[src/rtl/sysref_pkg.sv]
// Shared types and helpers for the PL SYSREF qualification logic.
package sysref_pkg;

  typedef enum logic [2:0] {
    SR_IDLE,
    SR_SEEK,
    SR_MEASURE,
    SR_TRACK,
    SR_LOCKED
  } sr_state_t;

  localparam int SR_PERIOD_W   = 16;
  localparam int SR_LOCK_COUNT = 4;
  localparam int SR_TOL        = 1;

  // True when two intervals differ by no more than tol cycles.
  function automatic logic within_tol(input logic [31:0] a,
                                      input logic [31:0] b,
                                      input logic [31:0] tol);
    logic [31:0] d;
    d = (a > b) ? a - b : b - a;
    return d <= tol;
  endfunction

endpackage

[src/rtl/sysref_edge_det.sv]
// Rising-edge detector and saturating since-last-edge counter for registered SYSREF.
module sysref_edge_det #(
  parameter int PERIOD_W = 16
) (
  input  logic                pl_clk,
  input  logic                pl_rst,
  input  logic                sysref_in,
  output logic                rise,
  output logic                edge_q,
  output logic [PERIOD_W-1:0] cnt
);

  logic sref_d;

  assign rise = sysref_in & ~sref_d;

  // sref_d resets high so a SYSREF already high at reset release is not an edge.
  always_ff @(posedge pl_clk) begin
    if (pl_rst) begin
      sref_d <= 1'b1;
      edge_q <= 1'b0;
      cnt    <= '0;
    end else begin
      sref_d <= sysref_in;
      edge_q <= rise;
      if (rise)
        cnt <= '0;
      else if (cnt != '1)
        cnt <= cnt + PERIOD_W'(1);
    end
  end

endmodule

[src/rtl/sysref_monitor.sv]
// SYSREF period qualification: lock after a run of consistent intervals, flag loss/irregularity.
module sysref_monitor
  import sysref_pkg::*;
#(
  parameter int PERIOD_W   = SR_PERIOD_W,
  parameter int LOCK_COUNT = SR_LOCK_COUNT,
  parameter int TOL        = SR_TOL
) (
  input  logic                pl_clk,
  input  logic                pl_rst,
  input  logic                sysref_in,
  input  logic                enable,
  input  logic                clear_err,
  output logic                sysref_edge,
  output logic                locked,
  output logic [PERIOD_W-1:0] period,
  output logic [PERIOD_W-1:0] phase,
  output logic                err_sticky,
  output logic [7:0]          edge_cnt
);

  localparam int MW = (LOCK_COUNT < 2) ? 1 : $clog2(LOCK_COUNT + 1);

  sr_state_t           state;
  logic [PERIOD_W-1:0] ref_p;
  logic [PERIOD_W-1:0] cnt;
  logic [PERIOD_W-1:0] interval;
  logic [MW-1:0]       match;
  logic                rise;
  logic                hit;
  logic                tmo;

  sysref_edge_det #(.PERIOD_W(PERIOD_W)) u_edge (
    .pl_clk    (pl_clk),
    .pl_rst    (pl_rst),
    .sysref_in (sysref_in),
    .rise      (rise),
    .edge_q    (sysref_edge),
    .cnt       (cnt)
  );

  assign interval = cnt + PERIOD_W'(1);
  assign hit      = within_tol(32'(interval), 32'(ref_p), 32'(TOL));
  assign tmo      = (cnt == '1) && (state inside {SR_MEASURE, SR_TRACK, SR_LOCKED});
  assign period   = ref_p;
  assign phase    = cnt;

  // A clear is applied first so any error raised in the same cycle overrides it.
  always_ff @(posedge pl_clk) begin
    if (pl_rst) begin
      state      <= SR_IDLE;
      ref_p      <= '0;
      match      <= '0;
      locked     <= 1'b0;
      err_sticky <= 1'b0;
      edge_cnt   <= '0;
    end else begin
      if (clear_err) err_sticky <= 1'b0;
      if (!enable) begin
        state  <= SR_IDLE;
        ref_p  <= '0;
        match  <= '0;
        locked <= 1'b0;
      end else begin
        if (rise && state != SR_IDLE) edge_cnt <= edge_cnt + 8'd1;
        if (tmo) begin
          err_sticky <= 1'b1;
          locked     <= 1'b0;
          state      <= SR_SEEK;
        end else begin
          case (state)
            SR_IDLE: state <= SR_SEEK;
            SR_SEEK: if (rise) state <= SR_MEASURE;
            SR_MEASURE: if (rise) begin
              ref_p <= interval;
              match <= '0;
              state <= SR_TRACK;
            end
            SR_TRACK: if (rise) begin
              if (hit) begin
                match <= match + MW'(1);
                if (match == MW'(LOCK_COUNT - 1)) begin
                  state  <= SR_LOCKED;
                  locked <= 1'b1;
                end
              end else begin
                ref_p <= interval;
                match <= '0;
              end
            end
            SR_LOCKED: if (rise && !hit) begin
              err_sticky <= 1'b1;
              ref_p      <= interval;
              match      <= '0;
              locked     <= 1'b0;
              state      <= SR_TRACK;
            end
            default: state <= SR_IDLE;
          endcase
        end
      end
    end
  end

endmodule

[config.mk]
export PLATFORM = asap7
export DESIGN_NAME = sysref_monitor
export DESIGN_NICKNAME = d
export VERILOG_FILES = /design/src/rtl/sysref_pkg.sv /design/src/rtl/sysref_edge_det.sv /design/src/rtl/sysref_monitor.sv
export SDC_FILE = /design/constraint.sdc
export NUM_CORES = 1
export LEC_CHECK = 0
export BUFFER_PORTS_ARGS = -buffer_cell BUFx2_ASAP7_75t_R
export CORE_MARGIN = 2
export CORE_UTILIZATION = 30
export CORNER = BC
export DETAILED_ROUTE_END_ITERATION = 6
export PLACE_DENSITY = 0.45
export SETUP_SLACK_MARGIN = 2.0
export SYNTH_ARGS = -nofsm -noshare
export SYNTH_HDL_FRONTEND = slang
export SYNTH_HIERARCHICAL = 1
export SYNTH_MINIMUM_KEEP_SIZE = 0
export SYNTH_SLANG_ARGS = --single-unit
[constraint.sdc]
# times in ps, capacitances in fF
create_clock -name pl_clk -period 610 [get_ports pl_clk]
set_clock_uncertainty 15 [all_clocks]
set_input_delay 61 -clock pl_clk [delete_from_list [all_inputs] [get_ports pl_clk]]
set_output_delay 61 -clock pl_clk [all_outputs]
set_load 3 [all_outputs]
Word level (Yosys, flattened, before mapping):

Cells that the tools add are included.

* bits in registers: 50
* latch bits: 0
* memory bits (writable): 0
* bits in read-only memories: 0
* input bits: 5
* logic and storage cells: 87
* memories kept: 0

* $add $sub $neg: 5
* multipliers: 0
* divide/modulo/power cells: 0
* order comparisons: 2
* equal/unequal tests: 20
* shifts and indexed selects: 0
* muxes and demuxes: 29
* bitwise gates (word level): 4
* reduce and logical (&&, ||, !) cells: 17

Operators with widths (number)
* 2-to-1 mux 16 bit: 4
* case mux 16 bit (3 select lines): 1
* subtractor 16 x 16 -> 17 bit: 2
* less-or-equal comparator 32 x 1 -> 1 bit (second input constant): 1
* 2-to-1 mux 32 bit: 1
* 2-to-1 mux 3 bit: 10
* AND reduction 6 bit: 3
* adder 16 x 1 -> 16 bit (second input constant): 1
* equality test 16 bit (second input constant): 1
* greater-than comparator 16 bit: 1
* != test 16 bit (second input constant): 1
* case mux 3 bit (5 select lines): 1
* != test 3 bit (second input constant): 4
* 2-to-1 mux 1 bit: 10
* != test 2 bit (second input constant): 5
* AND reduction 5 bit: 2
* equality test 3 x 2 -> 1 bit (second input constant): 3
* case mux 3 bit (3 select lines): 1
* adder 8 x 1 -> 8 bit (second input constant): 1
* != test 3 x 2 -> 1 bit (second input constant): 2
* nonzero test 3 bit: 2
* != test 2 x 1 -> 1 bit (second input constant): 2
* OR reduction 2 bit: 2
* adder 3 x 1 -> 3 bit (second input constant): 1
* 11 further kinds: 15

Longest topological paths before layout:

Gate-level depths: netlist of the first run.

* word-level depth: 10
* gate-level depth with buffers: 22

Hierarchy:

The synthesis of the first run kept the hierarchy.

Modules (own cells, without submodules)
* sysref_monitor: times used 1, cells an instance 565, area each 67.782 um^2
* sysref_edge_det: times used 1, cells an instance 96, area each 12.393 um^2

Least setup slack after synthesis of the first run:

No wires, ideal clock.

* path kind: register to register
* start point: register u_edge.cnt[0]
* end point: register match[0]
* library setup time: 15.0 ps
* arrival time: 507.1 ps
* required time: 580.0 ps
* path slack: 72.9 ps
* cell stages (with the launch flop): 22
* period minus slack after synthesis: 537.1 ps
* cell sequence: DFFHQNx1 > INVx1 > BUFx3 > XNOR2x2 > FAx1 > INVx1 > FAx1 > BUFx2 > OR4x1 > OA21x2 > AND3x1 > AND4x1 > OA21x2 > XNOR2x2 > AND5x1 > AND4x1 > AO31x2 > AND3x2 > AO21x2 > BUFx6f > AND4x1 > OA21x2

* cells in the longest elaborated chain, start to end: 8
* elaborated cells on any way between the ends: 16
* classes of those cells: add/sub (3); order compare (2); eq/ne (2); mux (4); bitwise (1); reduce/logical (4)

Ends and longest elaborated chain
* start, declared: line sysref_edge_det.sv:10 `output logic [PERIOD_W-1:0] cnt`
* start signal, assigned: line sysref_edge_det.sv:29 `cnt <= cnt + PERIOD_W'(1);`
* adder 16 x 1 -> 16 bit: line sysref_monitor.sv:42 `assign interval = cnt + PERIOD_W'(1);`
* subtractor 16 x 16 -> 17 bit / greater-than comparator 16 bit (equally long branches): line sysref_pkg.sv:21 `d = (a > b) ? a - b : b - a;`
* 2-to-1 mux 32 bit: line sysref_pkg.sv:21
* less-or-equal comparator 32 x 1 -> 1 bit: line sysref_pkg.sv:22 `return d <= tol;`
* logical NOT 1 bit: line sysref_monitor.sv:91 `SR_LOCKED: if (rise && !hit) begin`
* logical AND 1 bit: line sysref_monitor.sv:91
* != test 2 x 1 -> 1 bit (no source line)
* AND reduction 5 bit (no source line)
* end signal, assigned: line sysref_monitor.sv:81 `match <= match + MW'(1);`
* end, declared: line sysref_monitor.sv:28 `logic [MW-1:0] match;`

Parallel ways exist; a longest one is shown, timed or not. The select of a mux whose other input is x is not followed.
A chain may end at the register's enable or synchronous reset.

Final worst setup path of the first run:

* start point: register u_edge.cnt[1]
* end point: register ref_p[2], in the netlist period[2]

* cells in the longest elaborated chain, start to end: 8
* elaborated cells on any way between the ends: 19
* classes of those cells: add/sub (3); order compare (2); eq/ne (3); mux (6); bitwise (1); reduce/logical (4)

Ends and longest elaborated chain
* adder 16 x 1 -> 16 bit: line sysref_monitor.sv:42
* subtractor 16 x 16 -> 17 bit / greater-than comparator 16 bit (equally long branches): line sysref_pkg.sv:21
* 2-to-1 mux 32 bit: line sysref_pkg.sv:21
* less-or-equal comparator 32 x 1 -> 1 bit: line sysref_pkg.sv:22
* logical NOT 1 bit: line sysref_monitor.sv:91
* logical AND 1 bit: line sysref_monitor.sv:91
* != test 2 x 1 -> 1 bit (no source line)
* AND reduction 6 bit (no source line)
* end signal, assigned: line sysref_monitor.sv:75 `ref_p <= interval;`
* end signal, assigned: line sysref_monitor.sv:87 `ref_p <= interval;`
* end signal, assigned: line sysref_monitor.sv:93 `ref_p <= interval;`
* end, declared: line sysref_monitor.sv:25 `logic [PERIOD_W-1:0] ref_p;`

Parallel ways exist; a longest one is shown, timed or not. The select of a mux whose other input is x is not followed.

==> flow_summary.html, run 1 <==
<table>
<tr><th>Metric</th><th>Value</th></tr>
<tr><th colspan="2">Status</th></tr>
<tr><td>Run status</td><td>completed</td></tr>
<tr><th colspan="2">Clocking</th></tr>
<tr><td>Count of buffers added by post-CTS timing repair for setup</td><td>0</td></tr>
<tr><td>Worst-path clk slew</td><td>25 ps</td></tr>
<tr><td>CTS tree</td><td>built</td></tr>
<tr><td>Hold buffers post-CTS</td><td>0</td></tr>
<tr><td>Level count of the clock H-tree</td><td>2</td></tr>
<tr><td>Worst-skew pair later-pin latency</td><td>48 ps</td></tr>
<tr><td>Post-CTS sizing</td><td>0</td></tr>
<tr><td>Clock root cell</td><td>BUFx4_ASAP7_75t_R</td></tr>
<tr><td>Number of buffers inserted during clock tree synthesis</td><td>5</td></tr>
<tr><td>Number of clock sinks seen by CTS</td><td>50</td></tr>
<tr><td>Clock Tree Buf Depth</td><td>2</td></tr>
<tr><th colspan="2">Die</th></tr>
<tr><td>Site Rows</td><td>59</td></tr>
<tr><td>Placeable core area</td><td>259 sq um</td></tr>
<tr><td>Initial Util</td><td>0.310</td></tr>
<tr><td>Horizontal extent of the die</td><td>between 20 and 25 microns</td></tr>
<tr><td>Height of the die</td><td>20.3 microns</td></tr>
<tr><td>I/O pin cnt</td><td>48</td></tr>
<tr><td>Floorplan die area</td><td>around 410 sq um</td></tr>
<tr><th colspan="2">Timing</th></tr>
<tr><td>Minimum clock period after layout</td><td>578 ps</td></tr>
<tr><td>Tightest Pin Transition</td><td>105 ps</td></tr>
<tr><td>Count of final hold-check violations</td><td>0</td></tr>
<tr><td>Count of final setup violators</td><td>0</td></tr>
<tr><td>Worst hold slack</td><td>9.03 ps</td></tr>
<tr><td>RSZ-0062 raised after global routing</td><td>no</td></tr>
<tr><td>Max-slew headroom at the worst pin</td><td>0.671</td></tr>
<tr><td>Maximum operating frequency</td><td>~1.7 GHz</td></tr>
<tr><td>Summed negative setup slack over all endpoints</td><td>0 ps</td></tr>
<tr><td>Final Slew Violations</td><td>0</td></tr>
<tr><td>Worst setup margin</td><td>31.7 ps</td></tr>
<tr><td>Fraction of the cycle the final worst path needs</td><td>0.948</td></tr>
<tr><th colspan="2">Worst setup path</th></tr>
<tr><td>Startpoint of the worst setup timing path</td><td>u_edge/cnt[1]</td></tr>
<tr><td>Crit-path max FO</td><td>11</td></tr>
<tr><td>Worst Reg-to-Reg Cells</td><td>19</td></tr>
<tr><td>CP Data Required Time</td><td>637 ps</td></tr>
<tr><td>Kind of cell with the highest combined delay on the critical path</td><td>compound AO/OA/AOI/OAI gates</td></tr>
<tr><td>Slowest cell on the critical path</td><td>DFFHQNx1_ASAP7_75t_R</td></tr>
<tr><td>Critical path capture point</td><td>period[2]</td></tr>
<tr><td>Kind of critical path</td><td>reg2reg</td></tr>
<tr><td>Kind of end point of the critical path</td><td>flip-flop</td></tr>
<tr><td>Number of buffer and inverter stages on the critical path</td><td>3</td></tr>
<tr><td>Worst r2r dst</td><td>period[2]</td></tr>
<tr><td>Maximum single-stage delay on the critical path</td><td>between 40 and 50 ps</td></tr>
<tr><td>Cell count along the critical path</td><td>19</td></tr>
<tr><td>Worst setup SP type</td><td>flip-flop</td></tr>
<tr><td>Launch instance of the worst register-to-register path</td><td>u_edge/cnt[1]</td></tr>
<tr><td>R2R Setup Slk</td><td>32 ps</td></tr>
<tr><td>Crit path top cell by count</td><td>AO31x2_ASAP7_75t_R</td></tr>
<tr><td>Cells along the critical path</td><td>INVx1 -&gt; XNOR2x2 -&gt; FAx1 -&gt; INVx1 -&gt; FAx1 -&gt; AO31x2 -&gt; AO21x1 -&gt; AO31x2 -&gt; AND4x1 -&gt; OA21x2 -&gt; XNOR2x2 -&gt; AND5x1 -&gt; AND4x1 -&gt; AO31x2 -&gt; AND3x2 -&gt; AO21x1 -&gt; BUFx6f -&gt; OR4x1 -&gt; OA211x2</td></tr>
<tr><td>Arrival time reported for the critical path endpoint</td><td>605 ps</td></tr>
<tr><th colspan="2">Finish</th></tr>
<tr><td>Number of antenna cells inserted</td><td>0</td></tr>
<tr><td>Area overhead of the layout relative to synthesis</td><td>5.86%</td></tr>
<tr><td>Layout cell share with drive strength beyond 1</td><td>0.430</td></tr>
<tr><td>Number of nets in the finished design</td><td>693</td></tr>
<tr><td>Most used cells in the layout excluding fill and tap cells</td><td>INVx1_ASAP7_75t_R (74), DFFHQNx1_ASAP7_75t_R (50), XNOR2x2_ASAP7_75t_R (48), BUFx2_ASAP7_75t_R (47), OA211x2_ASAP7_75t_R (42)</td></tr>
<tr><td>Most common cell after layout, fill and taps aside</td><td>INVx1_ASAP7_75t_R</td></tr>
<tr><td>Final instance area</td><td>around 85 sq um</td></tr>
<tr><td>Core occupancy in the finished layout</td><td>0.328</td></tr>
<tr><th colspan="2">Synthesis</th></tr>
<tr><td>Post-synthesis share of cell area spent on and, or, nand and nor gates</td><td>0.307</td></tr>
<tr><td>#FFs+latches synth</td><td>50</td></tr>
<tr><td>Dominant cell type by area after synthesis</td><td>DFFHQNx1_ASAP7_75t_R</td></tr>
<tr><td>Synthesized instance count</td><td>661</td></tr>
<tr><td>Number of distinct library cells after synthesis</td><td>52</td></tr>
<tr><td>Net count after synthesis</td><td>roughly 670</td></tr>
<tr><td>Post-synth top area share</td><td>0.182</td></tr>
<tr><td>Mean area per synthesized cell</td><td>0.121 sq um</td></tr>
<tr><td>Share of synthesized flip-flops with an asynchronous set or reset</td><td>0</td></tr>
<tr><td>Synthesized area</td><td>80.2 sq um</td></tr>
<tr><td>Count of synthesis-stage warnings from yosys</td><td>33</td></tr>
<tr><td>Fraction of synthesized cell area in xor and xnor cells</td><td>0.129</td></tr>
<tr><td>Top_reg_cell synth</td><td>DFFHQNx1_ASAP7_75t_R</td></tr>
<tr><td>Fraction of the mapped netlist area in adder cells</td><td>0.0306</td></tr>
<tr><td>Cell types with the largest area share after synthesis</td><td>DFFHQNx1_ASAP7_75t_R (18%), XNOR2x2_ASAP7_75t_R (9.6%), OA211x2_ASAP7_75t_R (6.1%)</td></tr>
<tr><td>Proportion of synthesized chip area in sequential cells</td><td>0.182</td></tr>
<tr><td>Area fraction in compound gates after synthesis</td><td>0.269</td></tr>
<tr><td>Main combinational cell family by area after synthesis</td><td>simple AND/OR/NAND/NOR gates</td></tr>
<tr><th colspan="2">Drt</th></tr>
<tr><td>Count of unresolved DRC violations after routing</td><td>0</td></tr>
<tr><td>Routed wire per std cell</td><td>2.49 microns</td></tr>
<tr><td>Number of DRC markers in iteration 0</td><td>around 160</td></tr>
<tr><td>Count of nets left with antenna violations after detail routing</td><td>0</td></tr>
<tr><td>M4 layer wire length in the routed design</td><td>roughly 120 microns</td></tr>
<tr><td>Per-cell via count in the routed design</td><td>7.59</td></tr>
<tr><td>Total wire length</td><td>2.00 mm</td></tr>
<tr><td>First-pass iteration count of the detailed router</td><td>4</td></tr>
<tr><td>WL M3</td><td>about 1000 microns</td></tr>
<tr><td>DRT M2 WL</td><td>approximately 850 microns</td></tr>
<tr><td>Vias</td><td>6100</td></tr>
<tr><th colspan="2">Hold path</th></tr>
<tr><td>Path category of the worst min-delay check</td><td>in2reg</td></tr>
<tr><th colspan="2">Placed design</th></tr>
<tr><td>Worst setup slack after placement</td><td>33.6 ps</td></tr>
<tr><td>Placer Congestion</td><td>0.583</td></tr>
<tr><td>Port buffer count</td><td>47</td></tr>
<tr><td>Post-detailed-placement half-perimeter wirelength</td><td>around 1.6 mm</td></tr>
<tr><td>Area post-placement</td><td>around 84 sq um</td></tr>
<tr><th colspan="2">Power</th></tr>
<tr><td>Max IR drop VDD</td><td>roughly 0.00086 V</td></tr>
<tr><td>Power density over the cells</td><td>3160 nW/um^2</td></tr>
<tr><td>Reported leakage power</td><td>62.8 nW</td></tr>
<tr><th colspan="2">GRT</th></tr>
<tr><td>Overall track demand over capacity in global routing</td><td>0.0574</td></tr>
<tr><td>Total congestion overflow</td><td>0</td></tr>
<tr><td>Vias in the first global route</td><td>5645</td></tr>
<tr><td>Largest net degree at the start of global routing</td><td>31</td></tr>
<tr><td>Wire length of the first global-routing pass</td><td>3.11 mm</td></tr>
<tr><th colspan="2">Run</th></tr>
<tr><td>Max capacitance violation total</td><td>0</td></tr>
</table>
report_power, final:
part           switching (W)  internal (W)
sequential        0.00000227      0.000124
combinational      0.0000293     0.0000287
clock              0.0000497     0.0000335
total              0.0000813      0.000187
sequential cells by signal, summed over array words and instances (netlist names):
signal / flops
edge_cnt: 8
err_sticky: 1
locked: 1
match: 3
period: 16
state: 3
u_edge/cnt: 16
u_edge/edge_q: 1
u_edge/sref_d: 1
cell families after synthesis:
logic type | count (synthesis)
simple gates | 249
compound gates | 174
buf+inv | 107
xor+xnor | 64
flops | 50
fa+ha+maj | 17
how the worst min path moves through the flow:
stage / cells after the start / to / slack (ps) / from
4_1_cts: 2 / u_edge/cnt[15] / 8 / pl_rst
6_report: 2 / u_edge/cnt[15] / 9 / pl_rst
3_3_place_gp: 1 / locked / 26 / locked
2_1_floorplan: 1 / locked / 24 / locked
5_1_grt: 2 / u_edge/cnt[15] / 9 / pl_rst
3_5_place_dp: 1 / locked / 26 / locked
worst reg2reg max path, stage by stage, from the launching register on:
cell	delay, ps
DFFHQNx1_ASAP7_75t_R	50
INVx1_ASAP7_75t_R	43
XNOR2x2_ASAP7_75t_R	39
FAx1_ASAP7_75t_R	26
INVx1_ASAP7_75t_R	14
FAx1_ASAP7_75t_R	49
AO31x2_ASAP7_75t_R	35
AO21x1_ASAP7_75t_R	15
AO31x2_ASAP7_75t_R	20
AND4x1_ASAP7_75t_R	30
OA21x2_ASAP7_75t_R	22
XNOR2x2_ASAP7_75t_R	21
AND5x1_ASAP7_75t_R	26
AND4x1_ASAP7_75t_R	24
AO31x2_ASAP7_75t_R	21
AND3x2_ASAP7_75t_R	27
AO21x1_ASAP7_75t_R	36
BUFx6f_ASAP7_75t_R	24
OR4x1_ASAP7_75t_R	17
OA211x2_ASAP7_75t_R	20
metrics by stage:
stage / power, W / cells
6_report: 0.000268 / 804
5_1_grt: 0.000275 / 804
4_1_cts: 0.000269 / 804
3_5_place_dp: 0.000190 / 796
3_3_place_gp: 0.000189 / 796
2_1_floorplan: 0.000184 / 661
layer usage:
| layer | track usage | part of all wire |
|---|---|---|
| M2 | 0.134 | 0.42 |
| M5 | 0.00925 | 0.019 |
| M6 | 0 | 0 |
| M7 | 0 | 0 |
| M4 | 0.0142 | 0.061 |
| M3 | 0.120 | 0.50 |
synthesized netlist by cell type, types with 5 or more instances:
cell                  count
OR4x1_ASAP7_75t_R        25
AO21x1_ASAP7_75t_R       32
XNOR2x1_ASAP7_75t_R       5
XOR2x2_ASAP7_75t_R       10
BUFx6f_ASAP7_75t_R        7
AND3x1_ASAP7_75t_R       29
BUFx3_ASAP7_75t_R         6
MAJx2_ASAP7_75t_R        14
NAND2x1_ASAP7_75t_R      27
NOR3x1_ASAP7_75t_R        5
AO221x1_ASAP7_75t_R       5
XNOR2x2_ASAP7_75t_R      48
AND5x1_ASAP7_75t_R       10
AOI21x1_ASAP7_75t_R      16
OA211x2_ASAP7_75t_R      42
OA21x2_ASAP7_75t_R       24
AND2x2_ASAP7_75t_R       34
AO31x2_ASAP7_75t_R        7
OR5x1_ASAP7_75t_R         6
OAI21x1_ASAP7_75t_R      15
BUFx2_ASAP7_75t_R        17
DFFHQNx1_ASAP7_75t_R     50
OR3x1_ASAP7_75t_R        32
INVx1_ASAP7_75t_R        74
NAND3x1_ASAP7_75t_R       8
NOR2x1_ASAP7_75t_R       16
OR2x2_ASAP7_75t_R        27
AOI211x1_ASAP7_75t_R      6
AND4x1_ASAP7_75t_R       12
final cells by class:
cell class / count / area (sq um)
clock buffers: 6 / 0.744
inverters: 74 / 3.24
well taps: 118 / 3.44
fillers: 1283 / 174
multi-input cells: 504 / 58.9
clock inverters: 2 / 0.190
repair buffers: 50 / 3.75
flip-flops and latches: 50 / 14.6
Note: power is estimated with default switching activity, not from simulation.
==> inputs of run 2 (changes only) <==
MAX_ROUTING_LAYER = M5   (was unset)
==> flow_summary.html, run 2 (same netlist as run 1, synthesis figures left out) <==
<table>
<tr><th>Metric</th><th>Value</th></tr>
<tr><th colspan="2">Status</th></tr>
<tr><td>Run status</td><td>completed</td></tr>
<tr><th colspan="2">GRT</th></tr>
<tr><td>Wire length of the first global-routing pass</td><td>3.08 mm</td></tr>
<tr><td>Overall track demand over capacity in global routing</td><td>0.0744</td></tr>
<tr><td>Largest net degree at the start of global routing</td><td>31</td></tr>
<tr><td>Total congestion overflow</td><td>0</td></tr>
<tr><td>Vias in the first global route</td><td>5672</td></tr>
<tr><th colspan="2">Drt</th></tr>
<tr><td>First-pass iteration count of the detailed router</td><td>2</td></tr>
<tr><td>Total wire length</td><td>2.00 mm</td></tr>
<tr><td>Routed wire per std cell</td><td>2.49 microns</td></tr>
<tr><td>Number of DRC markers in iteration 0</td><td>135</td></tr>
<tr><td>M4 layer wire length in the routed design</td><td>119 microns</td></tr>
<tr><td>WL M3</td><td>995 microns</td></tr>
<tr><td>Per-cell via count in the routed design</td><td>7.55</td></tr>
<tr><td>Count of nets left with antenna violations after detail routing</td><td>0</td></tr>
<tr><td>Vias</td><td>approximately 6000</td></tr>
<tr><td>Count of unresolved DRC violations after routing</td><td>0</td></tr>
<tr><td>DRT M2 WL</td><td>roughly 850 microns</td></tr>
<tr><th colspan="2">Finish</th></tr>
<tr><td>Most common cell after layout, fill and taps aside</td><td>INVx1_ASAP7_75t_R</td></tr>
<tr><td>Cell Count, Final, Fillers Out</td><td>between 800 and 900</td></tr>
<tr><td>Most used cells in the layout excluding fill and tap cells</td><td>INVx1_ASAP7_75t_R (74), DFFHQNx1_ASAP7_75t_R (50), XNOR2x2_ASAP7_75t_R (48), BUFx2_ASAP7_75t_R (47), OA211x2_ASAP7_75t_R (42)</td></tr>
<tr><td>Number of nets in the finished design</td><td>693</td></tr>
<tr><td>Area overhead of the layout relative to synthesis</td><td>5.86%</td></tr>
<tr><td>Fillers</td><td>1310</td></tr>
<tr><td>Layout cell share with drive strength beyond 1</td><td>0.430</td></tr>
<tr><td>Number of antenna cells inserted</td><td>0</td></tr>
<tr><th colspan="2">Clocking</th></tr>
<tr><td>Count of buffers added by post-CTS timing repair for setup</td><td>0</td></tr>
<tr><td>Post-CTS sizing</td><td>0</td></tr>
<tr><td>Number of clock sinks seen by CTS</td><td>50</td></tr>
<tr><td>Number of buffers inserted during clock tree synthesis</td><td>5</td></tr>
<tr><td>Clock root cell</td><td>BUFx4_ASAP7_75t_R</td></tr>
<tr><td>Level count of the clock H-tree</td><td>2</td></tr>
<tr><td>Clock Tree Buf Depth</td><td>2</td></tr>
<tr><td>Hold buffers post-CTS</td><td>0</td></tr>
<tr><td>Worst-skew pair later-pin latency</td><td>48 ps</td></tr>
<tr><td>CTS tree</td><td>built</td></tr>
<tr><td>Worst-path clk slew</td><td>around 25 ps</td></tr>
<tr><th colspan="2">Power</th></tr>
<tr><td>Power density over the cells</td><td>~3100 nW/um^2</td></tr>
<tr><td>Max IR drop VDD</td><td>0.00137 V</td></tr>
<tr><td>Reported leakage power</td><td>62.8 nW</td></tr>
<tr><th colspan="2">Timing</th></tr>
<tr><td>Minimum clock period after layout</td><td>577 ps</td></tr>
<tr><td>RSZ-0062 raised after global routing</td><td>no</td></tr>
<tr><td>Count of final setup violators</td><td>0</td></tr>
<tr><td>Fraction of the cycle the final worst path needs</td><td>0.946</td></tr>
<tr><td>Summed negative setup slack over all endpoints</td><td>0 ps</td></tr>
<tr><td>Maximum operating frequency</td><td>between 1.5 and 2 GHz</td></tr>
<tr><td>Worst setup margin</td><td>roughly 33 ps</td></tr>
<tr><td>Count of final hold-check violations</td><td>0</td></tr>
<tr><td>Tightest Pin Transition</td><td>109 ps</td></tr>
<tr><td>Max-slew headroom at the worst pin</td><td>0.658</td></tr>
<tr><td>Final Slew Violations</td><td>0</td></tr>
<tr><th colspan="2">Die</th></tr>
<tr><td>I/O pin cnt</td><td>48</td></tr>
<tr><td>Initial Util</td><td>0.310</td></tr>
<tr><td>Placeable core area</td><td>259 sq um</td></tr>
<tr><td>Horizontal extent of the die</td><td>between 20 and 25 microns</td></tr>
<tr><td>Floorplan die area</td><td>414 sq um</td></tr>
<tr><td>Height of the die</td><td>20.3 microns</td></tr>
<tr><td>Site Rows</td><td>roughly 60</td></tr>
<tr><th colspan="2">Worst setup path</th></tr>
<tr><td>Crit-path max FO</td><td>11</td></tr>
<tr><td>Worst Reg-to-Reg Cells</td><td>19</td></tr>
<tr><td>Worst setup SP type</td><td>flip-flop</td></tr>
<tr><td>Critical path capture point</td><td>period[0]</td></tr>
<tr><td>Kind of critical path</td><td>reg2reg</td></tr>
<tr><td>R2R Setup Slk</td><td>33 ps</td></tr>
<tr><td>Launch instance of the worst register-to-register path</td><td>u_edge/cnt[1]</td></tr>
<tr><td>Worst r2r dst</td><td>period[0]</td></tr>
<tr><td>Arrival time reported for the critical path endpoint</td><td>603 ps</td></tr>
<tr><td>CP Data Required Time</td><td>approximately 640 ps</td></tr>
<tr><td>Kind of end point of the critical path</td><td>flip-flop</td></tr>
<tr><td>Startpoint of the worst setup timing path</td><td>u_edge/cnt[1]</td></tr>
<tr><th colspan="2">Placed design</th></tr>
<tr><td>Placer Congestion</td><td>0.623</td></tr>
<tr><td>Post-detailed-placement half-perimeter wirelength</td><td>~1.6 mm</td></tr>
<tr><td>Total placed cells including tap cells</td><td>796</td></tr>
<tr><td>Worst setup slack after placement</td><td>33.9 ps</td></tr>
<tr><td>Port buffer count</td><td>between 40 and 50</td></tr>
<tr><th colspan="2">Hold path</th></tr>
<tr><td>Path category of the worst min-delay check</td><td>in2reg</td></tr>
<tr><th colspan="2">Run</th></tr>
<tr><td>Max capacitance violation total</td><td>0</td></tr>
</table>
## run 2: cell counts in the layout (fill, tap and decap cells not counted)
Identical to the previous run, type by type.
## run 2: report_power, final
group | internal (W) | switching [W] | leakage (nW)
logic | 0.0000287 | 0.0000292 | 53.9
registers | 0.000124 | 0.00000228 | 8.21
clock network | 0.0000335 | 0.0000483 | 0.756
## run 2: routing by layer
metal | GRT usage | share of wire | up-vias
M1 | - | - | 2415
M2 | 0.132 | 0.42 | 3389
M6 | - | 0 | 0
M4 | 0.0134 | 0.060 | 31
M5 | 0.00973 | 0.018 | 0
M3 | 0.120 | 0.50 | 232
M7 | - | 0 | -
## run 2: final cells by class
| cell class | count | area, sq um | share of cell area |
|---|---|---|---|
| tap | 118 | 3.44 | 0.0405 |
| clock inverter | 2 | 0.190 | 0.00223 |
| sequential | 50 | 14.6 | 0.172 |
| multi-input combinational | 504 | 58.9 | 0.694 |
| inverter | 74 | 3.24 | 0.0381 |
| timing repair buffer | 50 | 3.75 | 0.0442 |
| clock buffer | 6 | 0.744 | 0.00876 |
## run 2: critical path: stages, from the launching register on
cell,delay (ps)
DFFHQNx1_ASAP7_75t_R,50
INVx1_ASAP7_75t_R,43
XNOR2x2_ASAP7_75t_R,37
FAx1_ASAP7_75t_R,25
INVx1_ASAP7_75t_R,14
FAx1_ASAP7_75t_R,48
AO31x2_ASAP7_75t_R,33
AO21x1_ASAP7_75t_R,15
AO31x2_ASAP7_75t_R,20
AND4x1_ASAP7_75t_R,29
NOR3x1_ASAP7_75t_R,18
NOR2x1_ASAP7_75t_R,11
XNOR2x2_ASAP7_75t_R,25
OR5x1_ASAP7_75t_R,32
OR4x1_ASAP7_75t_R,37
AOI21x1_ASAP7_75t_R,15
AO21x1_ASAP7_75t_R,37
BUFx6f_ASAP7_75t_R,23
OR4x1_ASAP7_75t_R,14
OA211x2_ASAP7_75t_R,19
## run 2: worst min path at each step
stage / cells past startpoint / start / endpoint
final: 2 / pl_rst / u_edge/cnt[15]
after global routing: 2 / pl_rst / u_edge/cnt[15]
after CTS: 2 / pl_rst / u_edge/cnt[15]
after detailed placement: 1 / locked / locked
after global placement: 1 / locked / locked
after floorplan: 1 / locked / locked
## run 2: stage by stage
step,hold WS (ps),util,cell area (sq um),total power [W]
after floorplan,23.9,-,80.2,0.000184
after detailed placement,26.7,0.324,83.9,0.000190
after global placement,25.7,0.324,83.9,0.000189
after CTS,8.50,0.328,84.9,0.000268
after global routing,7.98,0.328,84.9,0.000274
final,9.30,0.328,84.9,0.000266
==> inputs of run 3 (changes only) <==
ABC_AREA = 1   (was unset)
CORE_ASPECT_RATIO = 1.4   (was unset)
PLACE_DENSITY = unset   (was 0.45)
==> flow_summary.html, run 3 <==
<table>
<tr><th>Metric</th><th>Value</th></tr>
<tr><th colspan="2">Timing</th></tr>
<tr><td>Tightest Pin Transition</td><td>192 ps</td></tr>
<tr><td>Final Slew Violations</td><td>0</td></tr>
<tr><td>Max-slew headroom at the worst pin</td><td>0.399</td></tr>
<tr><td>Maximum operating frequency</td><td>around 1.7 GHz</td></tr>
<tr><td>Summed negative setup slack over all endpoints</td><td>0 ps</td></tr>
<tr><td>Count of final setup violators</td><td>0</td></tr>
<tr><td>RSZ-0062 raised after global routing</td><td>no</td></tr>
<tr><td>Minimum clock period after layout</td><td>572 ps</td></tr>
<tr><td>Count of final hold-check violations</td><td>0</td></tr>
<tr><td>Fraction of the cycle the final worst path needs</td><td>0.938</td></tr>
<tr><th colspan="2">Synthesis</th></tr>
<tr><td>Area fraction in compound gates after synthesis</td><td>0.256</td></tr>
<tr><td>Post-synthesis share of cell area spent on and, or, nand and nor gates</td><td>0.401</td></tr>
<tr><td>Fraction of synthesized cell area in xor and xnor cells</td><td>0.0820</td></tr>
<tr><td>Mean area per synthesized cell</td><td>roughly 0.11 sq um</td></tr>
<tr><td>Number of distinct library cells after synthesis</td><td>39</td></tr>
<tr><td>Synthesized area</td><td>~90 sq um</td></tr>
<tr><td>Net count after synthesis</td><td>around 800</td></tr>
<tr><td>Main combinational cell family by area after synthesis</td><td>simple AND/OR/NAND/NOR gates</td></tr>
<tr><td>Cell types with the largest area share after synthesis</td><td>DFFHQNx1_ASAP7_75t_R (16%), AOI21x1_ASAP7_75t_R (11%), OAI21x1_ASAP7_75t_R (10%)</td></tr>
<tr><td>Synthesized instance count</td><td>a little under 800</td></tr>
<tr><td>Top_reg_cell synth</td><td>DFFHQNx1_ASAP7_75t_R</td></tr>
<tr><td>Commonest cells post-synth</td><td>INVx1_ASAP7_75t_R (139), NAND2x1_ASAP7_75t_R (98), NOR2x1_ASAP7_75t_R (96)</td></tr>
<tr><td>Share of synthesized flip-flops with an asynchronous set or reset</td><td>0</td></tr>
<tr><td>#FFs+latches synth</td><td>50</td></tr>
<tr><td>Most frequent cell after synthesis</td><td>INVx1_ASAP7_75t_R</td></tr>
<tr><td>Count of synthesis-stage warnings from yosys</td><td>33</td></tr>
<tr><td>Fraction of the mapped netlist area in adder cells</td><td>0.00678</td></tr>
<tr><td>Post-synth top area share</td><td>0.161</td></tr>
<tr><td>Dominant cell type by area after synthesis</td><td>DFFHQNx1_ASAP7_75t_R</td></tr>
<tr><td>Proportion of synthesized chip area in sequential cells</td><td>0.161</td></tr>
<tr><th colspan="2">Worst setup path</th></tr>
<tr><td>Kind of critical path</td><td>reg2reg</td></tr>
<tr><td>Maximum single-stage delay on the critical path</td><td>51 ps</td></tr>
<tr><td>Kind of end point of the critical path</td><td>flip-flop</td></tr>
<tr><td>Worst Reg-to-Reg Cells</td><td>24</td></tr>
<tr><td>Worst setup SP type</td><td>flip-flop</td></tr>
<tr><td>Arrival time reported for the critical path endpoint</td><td>about 600 ps</td></tr>
<tr><td>Critical path capture point</td><td>period[4]</td></tr>
<tr><td>Launch instance of the worst register-to-register path</td><td>u_edge/cnt[1]</td></tr>
<tr><td>Worst r2r dst</td><td>period[4]</td></tr>
<tr><td>R2R Setup Slk</td><td>between 30 and 40 ps</td></tr>
<tr><td>CP Data Required Time</td><td>~630 ps</td></tr>
<tr><td>Cells along the critical path</td><td>INVx1 -&gt; NAND2x2 -&gt; NOR2x2 -&gt; NAND2x2 -&gt; NOR2x1 -&gt; INVx1 -&gt; NAND2x1 -&gt; NAND2x2 -&gt; NAND2x2 -&gt; NOR2x2 -&gt; NAND2x1 -&gt; NAND2x1 -&gt; OAI21x1 -&gt; INVx2 -&gt; NAND2x2 -&gt; NAND2x1 -&gt; NAND2x1 -&gt; NAND2x2 -&gt; NOR3x1 -&gt; AOI21x1 -&gt; NOR2x2 -&gt; INVx5 -&gt; NAND3x1 -&gt; AOI21x1</td></tr>
<tr><td>Kind of cell with the highest combined delay on the critical path</td><td>simple AND/OR/NAND/NOR gates</td></tr>
<tr><td>Cell count along the critical path</td><td>24</td></tr>
<tr><td>Number of buffer and inverter stages on the critical path</td><td>4</td></tr>
<tr><td>Crit path top cell by count</td><td>NAND2x2_ASAP7_75t_R</td></tr>
<tr><td>Slowest cell on the critical path</td><td>DFFHQNx1_ASAP7_75t_R</td></tr>
<tr><td>Startpoint of the worst setup timing path</td><td>u_edge/cnt[1]</td></tr>
<tr><td>Crit-path max FO</td><td>19</td></tr>
<tr><th colspan="2">Placed design</th></tr>
<tr><td>Placer Congestion</td><td>0.654</td></tr>
<tr><td>Total placed cells including tap cells</td><td>981</td></tr>
<tr><td>Post-detailed-placement half-perimeter wirelength</td><td>1.82 mm</td></tr>
<tr><td>Port buffer count</td><td>47</td></tr>
<tr><th colspan="2">Drt</th></tr>
<tr><td>Per-cell via count in the routed design</td><td>6.36</td></tr>
<tr><td>M4 layer wire length in the routed design</td><td>78 microns</td></tr>
<tr><td>Routed wire per std cell</td><td>2.10 microns</td></tr>
<tr><td>Number of DRC markers in iteration 0</td><td>98</td></tr>
<tr><td>First-pass iteration count of the detailed router</td><td>4</td></tr>
<tr><td>Count of nets left with antenna violations after detail routing</td><td>0</td></tr>
<tr><td>DRT M2 WL</td><td>701 microns</td></tr>
<tr><td>WL M3</td><td>about 1.2 mm</td></tr>
<tr><td>Total wire length</td><td>2.08 mm</td></tr>
<tr><td>Count of unresolved DRC violations after routing</td><td>0</td></tr>
<tr><td>Vias</td><td>6286</td></tr>
<tr><th colspan="2">Power</th></tr>
<tr><td>Power density over the cells</td><td>3080 nW/um^2</td></tr>
<tr><td>Max IR drop VDD</td><td>0.00144 V</td></tr>
<tr><td>Reported leakage power</td><td>65.2 nW</td></tr>
<tr><th colspan="2">Die</th></tr>
<tr><td>I/O pin cnt</td><td>48</td></tr>
<tr><td>Initial Util</td><td>0.306</td></tr>
<tr><td>Floorplan die area</td><td>between 400 and 500 sq um</td></tr>
<tr><td>Site Rows</td><td>75</td></tr>
<tr><td>Placeable core area</td><td>around 300 sq um</td></tr>
<tr><td>Height of the die</td><td>24.5 microns</td></tr>
<tr><td>Horizontal extent of the die</td><td>18.7 microns</td></tr>
<tr><th colspan="2">GRT</th></tr>
<tr><td>Vias in the first global route</td><td>6167</td></tr>
<tr><td>Total congestion overflow</td><td>0</td></tr>
<tr><td>Overall track demand over capacity in global routing</td><td>0.0727</td></tr>
<tr><td>Largest net degree at the start of global routing</td><td>21</td></tr>
<tr><td>Wire length of the first global-routing pass</td><td>3.25 mm</td></tr>
<tr><th colspan="2">Status</th></tr>
<tr><td>Run status</td><td>completed</td></tr>
<tr><th colspan="2">Finish</th></tr>
<tr><td>FF+latch area</td><td>14.6 sq um</td></tr>
<tr><td>Number of nets in the finished design</td><td>846</td></tr>
<tr><td>Core occupancy in the finished layout</td><td>0.330</td></tr>
<tr><td>Area overhead of the layout relative to synthesis</td><td>7.86%</td></tr>
<tr><td>Most common cell after layout, fill and taps aside</td><td>INVx1_ASAP7_75t_R</td></tr>
<tr><td>Fillers</td><td>1552</td></tr>
<tr><td>Number of antenna cells inserted</td><td>0</td></tr>
<tr><td>Multi-input gate area in the final layout</td><td>67.3 sq um</td></tr>
<tr><td>Layout cell share with drive strength beyond 1</td><td>0.218</td></tr>
<tr><td>Most used cells in the layout excluding fill and tap cells</td><td>INVx1_ASAP7_75t_R (139), NAND2x1_ASAP7_75t_R (98), NOR2x1_ASAP7_75t_R (96), AOI21x1_ASAP7_75t_R (85), OAI21x1_ASAP7_75t_R (79)</td></tr>
<tr><td>Cell Count, Final, Fillers Out</td><td>989</td></tr>
<tr><th colspan="2">Hold path</th></tr>
<tr><td>Path category of the worst min-delay check</td><td>in2reg</td></tr>
<tr><th colspan="2">Clocking</th></tr>
<tr><td>Hold buffers post-CTS</td><td>0</td></tr>
<tr><td>Level count of the clock H-tree</td><td>2</td></tr>
<tr><td>Worst-skew pair later-pin latency</td><td>48 ps</td></tr>
<tr><td>Number of buffers inserted during clock tree synthesis</td><td>5</td></tr>
<tr><td>Clock root cell</td><td>BUFx4_ASAP7_75t_R</td></tr>
<tr><td>Post-CTS sizing</td><td>0</td></tr>
<tr><td>Number of clock sinks seen by CTS</td><td>50</td></tr>
<tr><td>Count of buffers added by post-CTS timing repair for setup</td><td>0</td></tr>
<tr><td>CTS tree</td><td>built</td></tr>
<tr><td>Clock Tree Buf Depth</td><td>2</td></tr>
<tr><td>Worst-path clk slew</td><td>between 20 and 25 ps</td></tr>
<tr><th colspan="2">Run</th></tr>
<tr><td>Max capacitance violation total</td><td>0</td></tr>
</table>
[run 3: layout make-up]
| class | count | share of cell area |
|---|---|---|
| Clock buffer | 6 | 0.00763 |
| Clock inverter | 2 | 0.00195 |
| Inverter | 144 | 0.0661 |
| Multi-Input combinational cell | 586 | 0.691 |
| Sequential cell | 50 | 0.150 |
| Tap cell | 150 | 0.0449 |
| Timing Repair Buffer | 51 | 0.0388 |
[run 3: cells by family (layout without fill, tap and decap cells)]
group                      Yosys count  after routing
and+or+nand+nor                    334            334
buffers and inverters              160            203
xor gates and xnor gates            46             46
AOI/OAI and AO/OA                  203            203
adders and majority gates            3              3
DFF                                 50             50
[run 3: worst min path at each step]
stage / endpoint / cells after the start / slack [ps] / start
after global routing: u_edge/edge_q / 2 / 10 / sysref_in
after detailed placement: locked / 1 / 21 / locked
after CTS: u_edge/edge_q / 2 / 9 / sysref_in
after global placement: u_edge/edge_q / 1 / 21 / u_edge/sref_d
final: u_edge/edge_q / 2 / 12 / sysref_in
after floorplan: locked / 1 / 20 / locked
[run 3: stage by stage]
stage | total power, W | hold WS, ps | cell area, sq um | setup slack [ps]
after global placement | 0.000226 | 21.1 | 96.5 | 45.5
final | 0.000300 | 11.5 | 97.4 | 38.1
after global routing | 0.000310 | 10.1 | 97.4 | 12.3
after detailed placement | 0.000226 | 21.2 | 96.5 | 40.5
after CTS | 0.000304 | 9.14 | 97.4 | 40.5
after floorplan | 0.000217 | 20.1 | 90.3 | 106
[run 3: worst reg2reg max path: stages (launching register included)]
cell	delay (ps)
DFFHQNx1_ASAP7_75t_R	51
INVx1_ASAP7_75t_R	29
NAND2x2_ASAP7_75t_R	29
NOR2x2_ASAP7_75t_R	40
NAND2x2_ASAP7_75t_R	32
NOR2x1_ASAP7_75t_R	18
INVx1_ASAP7_75t_R	16
NAND2x1_ASAP7_75t_R	14
NAND2x2_ASAP7_75t_R	18
NAND2x2_ASAP7_75t_R	16
NOR2x2_ASAP7_75t_R	18
NAND2x1_ASAP7_75t_R	14
NAND2x1_ASAP7_75t_R	12
OAI21x1_ASAP7_75t_R	22
INVx2_ASAP7_75t_R	12
NAND2x2_ASAP7_75t_R	17
NAND2x1_ASAP7_75t_R	17
NAND2x1_ASAP7_75t_R	14
NAND2x2_ASAP7_75t_R	14
NOR3x1_ASAP7_75t_R	11
AOI21x1_ASAP7_75t_R	22
NOR2x2_ASAP7_75t_R	35
INVx5_ASAP7_75t_R	35
NAND3x1_ASAP7_75t_R	28
AOI21x1_ASAP7_75t_R	11
[run 3: layer usage]
layer,GRT usage,vias to the layer above,share of wire
M5,0.0158,0,0.032
M1,-,2606,-
M4,0.00933,48,0.038
M7,-,-,0
M2,0.101,3488,0.34
M6,-,0,0
M3,0.139,144,0.59
[run 3: where the power goes]
group | internal, W | switching (W)
combinational | 0.0000372 | 0.0000570
clock | 0.0000334 | 0.0000459
sequential | 0.000124 | 0.00000190
